--- config.mk ---
export PLATFORM = ihp-sg13g2
export DESIGN_NAME = wb_reg_file
export DESIGN_NICKNAME = d
export VERILOG_FILES = /design/src/rtl/cpu_pkg.sv /design/src/rtl/reg_array.sv /design/src/rtl/wb_reg_file.sv
export SDC_FILE = /design/constraint.sdc
export NUM_CORES = 2
export LEC_CHECK = 0
export BUFFER_PORTS_ARGS = -buffer_cell sg13g2_buf_2
export CELL_PAD_IN_SITES_DETAIL_PLACEMENT = 1
export CELL_PAD_IN_SITES_GLOBAL_PLACEMENT = 1
export CORE_UTILIZATION = 35
export DETAILED_ROUTE_END_ITERATION = 10
export GPL_ROUTABILITY_DRIVEN = 0
export PLACE_DENSITY_LB_ADDON = 0.12
export SLEW_MARGIN = 10
export SYNTH_ARGS = -nofsm -noshare
export SYNTH_HDL_FRONTEND = slang
export SYNTH_SLANG_ARGS = --single-unit
export TNS_END_PERCENT = 50
--- constraint.sdc ---
create_clock -name clk -period 1.5 [get_ports clk]
set_input_delay 0.225 -clock clk [delete_from_list [all_inputs] [get_ports clk]]
set_output_delay 0.225 -clock clk [all_outputs]
set_load 0.005 [all_outputs]
--- src/rtl/cpu_pkg.sv ---
// rtl/cpu_pkg.sv - shared CPU constants for write-back, forwarding and register file
package cpu_pkg;

  localparam int DATA_W    = 32;
  localparam int REG_N     = 32;
  localparam int REG_IDX_W = 5;

  // Bit positions inside the 2-bit WB control bundle carried by MEM/WB.
  localparam int WB_MEMTOREG = 1;
  localparam int WB_REGWRITE = 0;

  localparam logic [REG_IDX_W-1:0] REG_ZERO = 5'd0;

endpackage

--- src/rtl/reg_array.sv ---
// rtl/reg_array.sv - REG_N x DATA_W storage, one write port, two raw read ports
//
// Ports:
//   clk, rst_n           clock, async active-low reset (clears every entry)
//   i_we/i_waddr/i_wdata write port, committed on posedge
//   i_raddr1/i_raddr2    read addresses
//   o_rdata1/o_rdata2    raw array contents (no bypass, no zero forcing)
module reg_array #(
  parameter int DATA_W = 32,
  parameter int REG_N  = 32,
  parameter int IDX_W  = 5
) (
  input  logic              clk,
  input  logic              rst_n,
  input  logic              i_we,
  input  logic [IDX_W-1:0]  i_waddr,
  input  logic [DATA_W-1:0] i_wdata,
  input  logic [IDX_W-1:0]  i_raddr1,
  input  logic [IDX_W-1:0]  i_raddr2,
  output logic [DATA_W-1:0] o_rdata1,
  output logic [DATA_W-1:0] o_rdata2
);

  logic [DATA_W-1:0] r_mem [REG_N];

  always_ff @(posedge clk or negedge rst_n) begin
    if (!rst_n) begin
      for (int i = 0; i < REG_N; i++) begin
        r_mem[i] <= '0;
      end
    end else if (i_we) begin
      r_mem[i_waddr] <= i_wdata;
    end
  end

  assign o_rdata1 = r_mem[i_raddr1];
  assign o_rdata2 = r_mem[i_raddr2];

endmodule

--- src/rtl/wb_reg_file.sv ---
// rtl/wb_reg_file.sv - write-back select, architectural register file, retired-write counter
//
// Ports:
//   clk, rst_n                    pipeline clock, async active-low reset
//   WB_WB                         {MemtoReg, RegWrite} from MEM/WB
//   ALUOut_WB, DataMEM_RD_WB      write-back data candidates
//   WN_WB                         destination register
//   RN1, RN2 / RD1, RD2           ID-stage read ports, combinational with bypass
//   WD                            selected write-back data (to EX forwarding)
//   wb_valid                      a commit happens at the next edge
//   wb_count                      number of committed writes (wraps silently)
module wb_reg_file
  import cpu_pkg::WB_MEMTOREG;
  import cpu_pkg::WB_REGWRITE;
  import cpu_pkg::REG_ZERO;
  import cpu_pkg::REG_IDX_W;
#(
  parameter int DATA_W = cpu_pkg::DATA_W,
  parameter int REG_N  = cpu_pkg::REG_N
) (
  input  logic                 clk,
  input  logic                 rst_n,
  input  logic [1:0]           WB_WB,
  input  logic [DATA_W-1:0]    ALUOut_WB,
  input  logic [DATA_W-1:0]    DataMEM_RD_WB,
  input  logic [REG_IDX_W-1:0] WN_WB,
  input  logic [REG_IDX_W-1:0] RN1,
  input  logic [REG_IDX_W-1:0] RN2,
  output logic [DATA_W-1:0]    RD1,
  output logic [DATA_W-1:0]    RD2,
  output logic [DATA_W-1:0]    WD,
  output logic                 wb_valid,
  output logic [31:0]          wb_count
);

  logic [DATA_W-1:0] w_raw1;
  logic [DATA_W-1:0] w_raw2;
  logic [31:0]       r_wb_count;

  assign WD       = WB_WB[WB_MEMTOREG] ? DataMEM_RD_WB : ALUOut_WB;
  // $0 writes are dropped here, so the array never holds a nonzero r0.
  assign wb_valid = WB_WB[WB_REGWRITE] && (WN_WB != REG_ZERO);

  reg_array #(
    .DATA_W (DATA_W),
    .REG_N  (REG_N),
    .IDX_W  (REG_IDX_W)
  ) u_reg_array (
    .clk      (clk),
    .rst_n    (rst_n),
    .i_we     (wb_valid),
    .i_waddr  (WN_WB),
    .i_wdata  (WD),
    .i_raddr1 (RN1),
    .i_raddr2 (RN2),
    .o_rdata1 (w_raw1),
    .o_rdata2 (w_raw2)
  );

  // r0 check first: it must read zero even if a bypass would match.
  assign RD1 = (RN1 == REG_ZERO)            ? '0 :
               (wb_valid && (WN_WB == RN1)) ? WD : w_raw1;
  assign RD2 = (RN2 == REG_ZERO)            ? '0 :
               (wb_valid && (WN_WB == RN2)) ? WD : w_raw2;

  always_ff @(posedge clk or negedge rst_n) begin
    if (!rst_n) begin
      r_wb_count <= '0;
    end else if (wb_valid) begin
      r_wb_count <= r_wb_count + 32'd1;
    end
  end

  assign wb_count = r_wb_count;

endmodule
; ---- Word level (Yosys, flattened, before mapping)
; Cells that the tools add are included.
[totals]
regBits = 1056
latch_bits = 0
ram_bits = 0
romBits = 0
input_bits = 83
out_inout_bits = 129
word_cells = 64
n_memories = 0
[classes]
n_addsub = 1
n_mul = 0
div = 0
n_lt_le_gt_ge = 4
eq_ne = 2
n_shift = 0
mux = 14
bitwise_logic = 3
reduce_logical = 7
[op_table]
columns = operator, n
row1 = $bwmux 1024, 1
row2 = $bmux 32 s5, 2
row3 = $mux 32, 10
row4 = $demux 32 s5, 1
row5 = $add 32x1->32 const B, 1
row6 = $ge 6x6->1 const B, 3
row7 = $not 5->6, 3
row8 = $eq 5x5->1, 2
row9 = $logic_not 5->1, 2
row10 = $lt 6x1->1 const B, 1
row11 = $reduce_bool 5->1, 1
row12 = $logic_and 1x1->1, 4

; ---- Longest topological paths before layout
[depth]
depth_word = 6
ltp_mapped = 11
depth_no_buf = 6

; ---- Modules after synthesis
; A second synthesis with hierarchy kept.
[unflattened]
cells_unflattened = 4623
hier_area_um2 = 111607.9
[by_module_without_submodules]
columns = mod, instances, cells_per_inst, area_each_um2, seq_area_each_um2
row1 = reg_array, 1, 4220, 106375.2, 50164.5
row2 = wb_reg_file, 1, 403, 5232.7, 1567.6

; ---- Worst setup path before layout
; Ideal clock, no wire load.
[synth_timing]
kind = in2out
start = in RN1[2]
end = out RD1[25]
arrival_ns = 1.271
t_required_ns = 1.275
setup_slack_ns = 0.004
path_stages = 8
n_path_buf = 3
cell_sequence = buf_4 buf_8 buf_2 mux4_1 nand2b_1 a221oi_1 nand3_1 nor2b_1
[synth_via]
elab_chain_len = 6
elab_cells_between_ends = 9
[synth_rtl]
columns = item, line
row1 = start: declaration, wb_reg_file.sv:27  ; input logic [REG_IDX_W-1:0] RN1,
row2 = $not 5->6 (not written as such), reg_array.sv:36  ; assign o_rdata1 = r_mem[i_raddr1];
row3 = $bmux 32 s5, reg_array.sv:36
row4 = $mux 32 (not written as such) (2 in series), reg_array.sv:36
row5 = $mux 32, wb_reg_file.sv:62  ; (wb_valid && (WN_WB == RN1)) ? WD : w_raw1;
row6 = $mux 32 (*), wb_reg_file.sv:61  ; assign RD1 = (RN1 == REG_ZERO) ? '0 :
row7 = end: declaration, wb_reg_file.sv:29  ; output logic [DATA_W-1:0] RD1,
; Every way passes the cells marked *; elsewhere a longest branch is shown, timed or not. The select of a mux whose other input is x is not followed.

; ---- Worst setup path after layout
[layout_timing]
start = in RN2[4]
end = out RD2[25]
[layout_via]
elab_chain_len = 6
elab_cells_between_ends = 9
[layout_rtl]
columns = item, line
row1 = start: declaration, wb_reg_file.sv:28  ; input logic [REG_IDX_W-1:0] RN2,
row2 = $not 5->6 (not written as such), reg_array.sv:37  ; assign o_rdata2 = r_mem[i_raddr2];
row3 = $bmux 32 s5, reg_array.sv:37
row4 = $mux 32 (not written as such) (2 in series), reg_array.sv:37
row5 = $mux 32, wb_reg_file.sv:64  ; (wb_valid && (WN_WB == RN2)) ? WD : w_raw2;
row6 = $mux 32 (*), wb_reg_file.sv:63  ; assign RD2 = (RN2 == REG_ZERO) ? '0 :
row7 = end: declaration, wb_reg_file.sv:30  ; output logic [DATA_W-1:0] RD2,
; Marks and branches as above.

==> summary.md <==
| Metric | Value |
|---|---|
| Status | `finished with violations` |
| Failing checks | `max-fanout violations, negative setup slack` |
| CP Launch Point | `RN2[4]` |
| Max H-tree Level | `5` |
| CTS sink cnt | `1024` |
| Die Ht | `576.4 um` |
| Setup ws final | `-0.6199 ns` |
| Initial antenna violation count | `2` |
| Design Power | `89.36 mW` |
| Final Setup Violations | `64` |
| CP endpoint | `RD2[25]` |
| Antenna diode count | `0` |
| Worst EP arrival | `between 1.5 and 2 ns` |
| Slew at the pin closest to its max-slew limit | `approximately 0.48 ns` |
| Post-synthesis register bit count | `approximately 1000` |
| Post-layout minimum cycle time | `2.120 ns` |
| Syn nets | `5500` |
| Share of post-route cells with drive strength above 1 | `25.00%` |
| HP Class | `in2reg` |
| Yosys top cell by area | `dfrbpq_1` |
| Register area share after synthesis | `48.90%` |
| Most frequent cells in the layout | `910 x nor2_1, 890 x a21oi_1, 835 x dfrbpq_1` |
| Syn Inst Count | `around 5400` |
| Lkg Pwr | `10460 nW` |
| RSZ-0062 raised after global routing | `true` |
| Global-route wire length before repair | `471500 um` |
| Pin count of the biggest net entering global routing | `17` |
| FF-to-FF setup slack | `0.09 ns` |
| Routed Antenna Nets | `0` |
| Grt ovf | `0` |
| Slew Limit Fails | `0` |
| Detailed Routing Iterations Pass 1 | `7` |
| DRC Markers | `0` |
| Cell Area, Synth | `0.1026 mm^2` |
| Fin Clk Skew | `about 0.0030 ns` |
| Slew margin rel. | `between 80% and 90%` |
| Top post-synthesis cells by area | `dfrbpq_1 49%, mux4_1 13%, a21oi_1 8.0%` |
| Width of the die | `576.4 um` |
| CP endpoint kind | `output pin` |
| Ys Warns | `1` |
| Buffers on Ports | `roughly 210` |
| Fill cells | `approximately 18000` |
| Power density cells | `667.6 mW/mm^2` |
| Drt initial violations | `a little over 3000` |
| Wire per inst | `48.64 um` |
| Max VDD drop | `27.35 mV` |
| Total GRT Usage | `12.78%` |
| Cell Rows | `142` |
| Top-area cell type share of the netlist area | `48.90%` |
| Clock Latency Late Sink | `~0.43 ns` |
| Dpl ws | `-1.227 ns` |
| Clk root buf | `buf_16` |
| Max-fanout violation count | `1` |
| Top FF cell, synth | `dfrbpq_1` |
| Most common cell after layout, fill and taps aside | `nor2_1` |
| Tapcell Cnt | `0` |
| CTS tree | `built` |
| Hold Vio Cnt, Final | `0` |
| Critical path peak fanout | `6` |
| Area Growth Syn to Fin | `30.47%` |
| Vias/cell | `7.057` |
| Syn Area/Cell | `roughly 19 um^2` |
| Achievable Freq | `471.7 MHz` |
| Core area | `0.2904 mm^2` |
| FF-to-FF End | `wb_count[21]$_DFFE_PN0P_` |
| Slowest stage delay, CP | `0.39 ns` |
| Initial cell density of the core | `35.33%` |
| CP required | `1.27 ns` |
| CTS Buffer Depth | `4` |
| Drt total wl | `339400 um` |
| HPWL Detailed | `268700 um` |
| Post-synth cell types | `35` |
| Worst setup path category | `in2out` |
| Final Net Count | `7062` |
| Die area | `0.3322 mm^2` |
| Clock Pin Slew Worst Setup and Hold Paths | `about 0.03 ns` |
| CP Cell Sequence | `buf_2, buf_4, nand2b_1, buf_8, buf_8, a221oi_1, o21ai_1, nand3_1, nor4_2, buf_4, a21o_1, buf_2` |
| Max-cap violations | `0` |
| Final clock period utilization by the worst path | `141.3%` |
| CTS buffer count | `177` |
| Io pins | `212` |
| Reg-to-reg critical path startpoint | `wb_count[11]$_DFFE_PN0P_` |
| Cells on worst reg2reg path | `6` |
| CP startpoint kind | `input port` |
| Routed vias | `slightly below 50000` |
| Vias in the first global route | `51730` |
| Slowest cell on crit path | `nor4_2` |
[Yosys cell counts (85+ instances only)]
| cell type | instances |
|---|---|
| dfrbpq_1 | 1024 |
| nor2_1 | 921 |
| a21oi_1 | 901 |
| o21ai_1 | 363 |
| mux4_1 | 352 |
| buf_2 | 314 |
| mux2_1 | 247 |
| nand2_1 | 215 |
| buf_1 | 169 |
| nand2b_1 | 162 |
| a221oi_1 | 152 |
| buf_4 | 105 |
| nor2b_1 | 85 |
[worst max-delay path: cells and delay by family]
| family | cells | cell delay, ns |
|---|---|---|
| simple gates | 3 | 0.62 |
| compound gates | 3 | 0.29 |
| buf+inv | 6 | 0.75 |
[layout make-up]
cell class                      instances  area, um^2  share of cell area [%]
Sequential cell                      1024       50510                   37.74
Inverter                               55       308.4                  0.2305
Clock buffer                          177        8029                   5.999
Multi-Input combinational cell       3710       46110                   34.45
Timing Repair Buffer                 2011       28890                   21.58
[how the worst min path moves through the flow]
stage,slack (ns),depth (start not counted),startpoint,to
final,0.18,4,DataMEM_RD_WB[20],u_reg_array.r_mem[948]$_DFFE_PN0P_
after global routing,0.08,3,rst_n,u_reg_array.r_mem[476]$_DFFE_PN0P_
after CTS,0.07,3,rst_n,u_reg_array.r_mem[476]$_DFFE_PN0P_
after detailed placement,0.27,1,wb_count[31]$_DFFE_PN0P_,wb_count[31]$_DFFE_PN0P_
after floorplan,0.26,1,wb_count[31]$_DFFE_PN0P_,wb_count[31]$_DFFE_PN0P_
after global placement,0.27,1,wb_count[31]$_DFFE_PN0P_,wb_count[31]$_DFFE_PN0P_
[state kept, by name (all words and copies together), names as in the netlist]
signal	count
u_reg_array.r_mem	992
wb_count	32
[where the power goes]
group,switching [mW],total (mW),internal [mW]
Clock,9.09,26.3,17.2
Sequential,3.22,48.3,45.1
Combinational,6.87,14.8,7.92
Total,19.2,89.4,70.2
[cells by family (layout without fill, tap and decap cells)]
kind of cell,count (synthesis),count (layout),synth area share (%)
buffers and inverters,683,2243,6.674
multiplexers,599,599,17.44
AND/OR/NAND/NOR,1578,1578,12.22
XOR/XNOR,42,42,0.5943
flip-flops,1024,1024,48.90
AO/OA/AOI/OAI,1491,1491,14.17
[what timing repair did]
action | 4_1_cts | 5_1_grt
setup buffers | 75 | 53
setup endpoints to repair | 65 | 72
cloned | 0 | 0
pin swaps | 129 | 112
hold buffers | 0 | 0
gates resized for setup | 364 | 182
[layer usage]
metal / part of all wire [%] / routed length [um] / vias up / GRT usage [%]
Metal4: 2.3 / 7745 / 11 / 0.3292
Metal2: 50 / 168900 / 24620 / 29.01
Metal5: 0.083 / 281 / - / 0.02924
Metal1: - / - / 23780 / -
Metal3: 48 / 162400 / 825 / 22.26
[metrics by stage]
| stage | instances | util (%) | hold WS (ns) | TNS [ns] | area [um^2] |
|---|---|---|---|---|---|
| finish | 6977 | 46.09 | 0.1848 | -21.25 | 133800 |
| global route | 6977 | 46.09 | 0.08161 | -32.09 | 133800 |
| CTS | 6929 | 45.61 | 0.06757 | -27.41 | 132400 |
| detailed placement | 6688 | 41.84 | 0.2721 | -177.98 | 121500 |
| global placement | 6683 | 41.82 | 0.2702 | -161.79 | 121400 |
| floorplan | 5417 | - | 0.2635 | 0 | 102600 |
(Power assumes the default switching activity.)
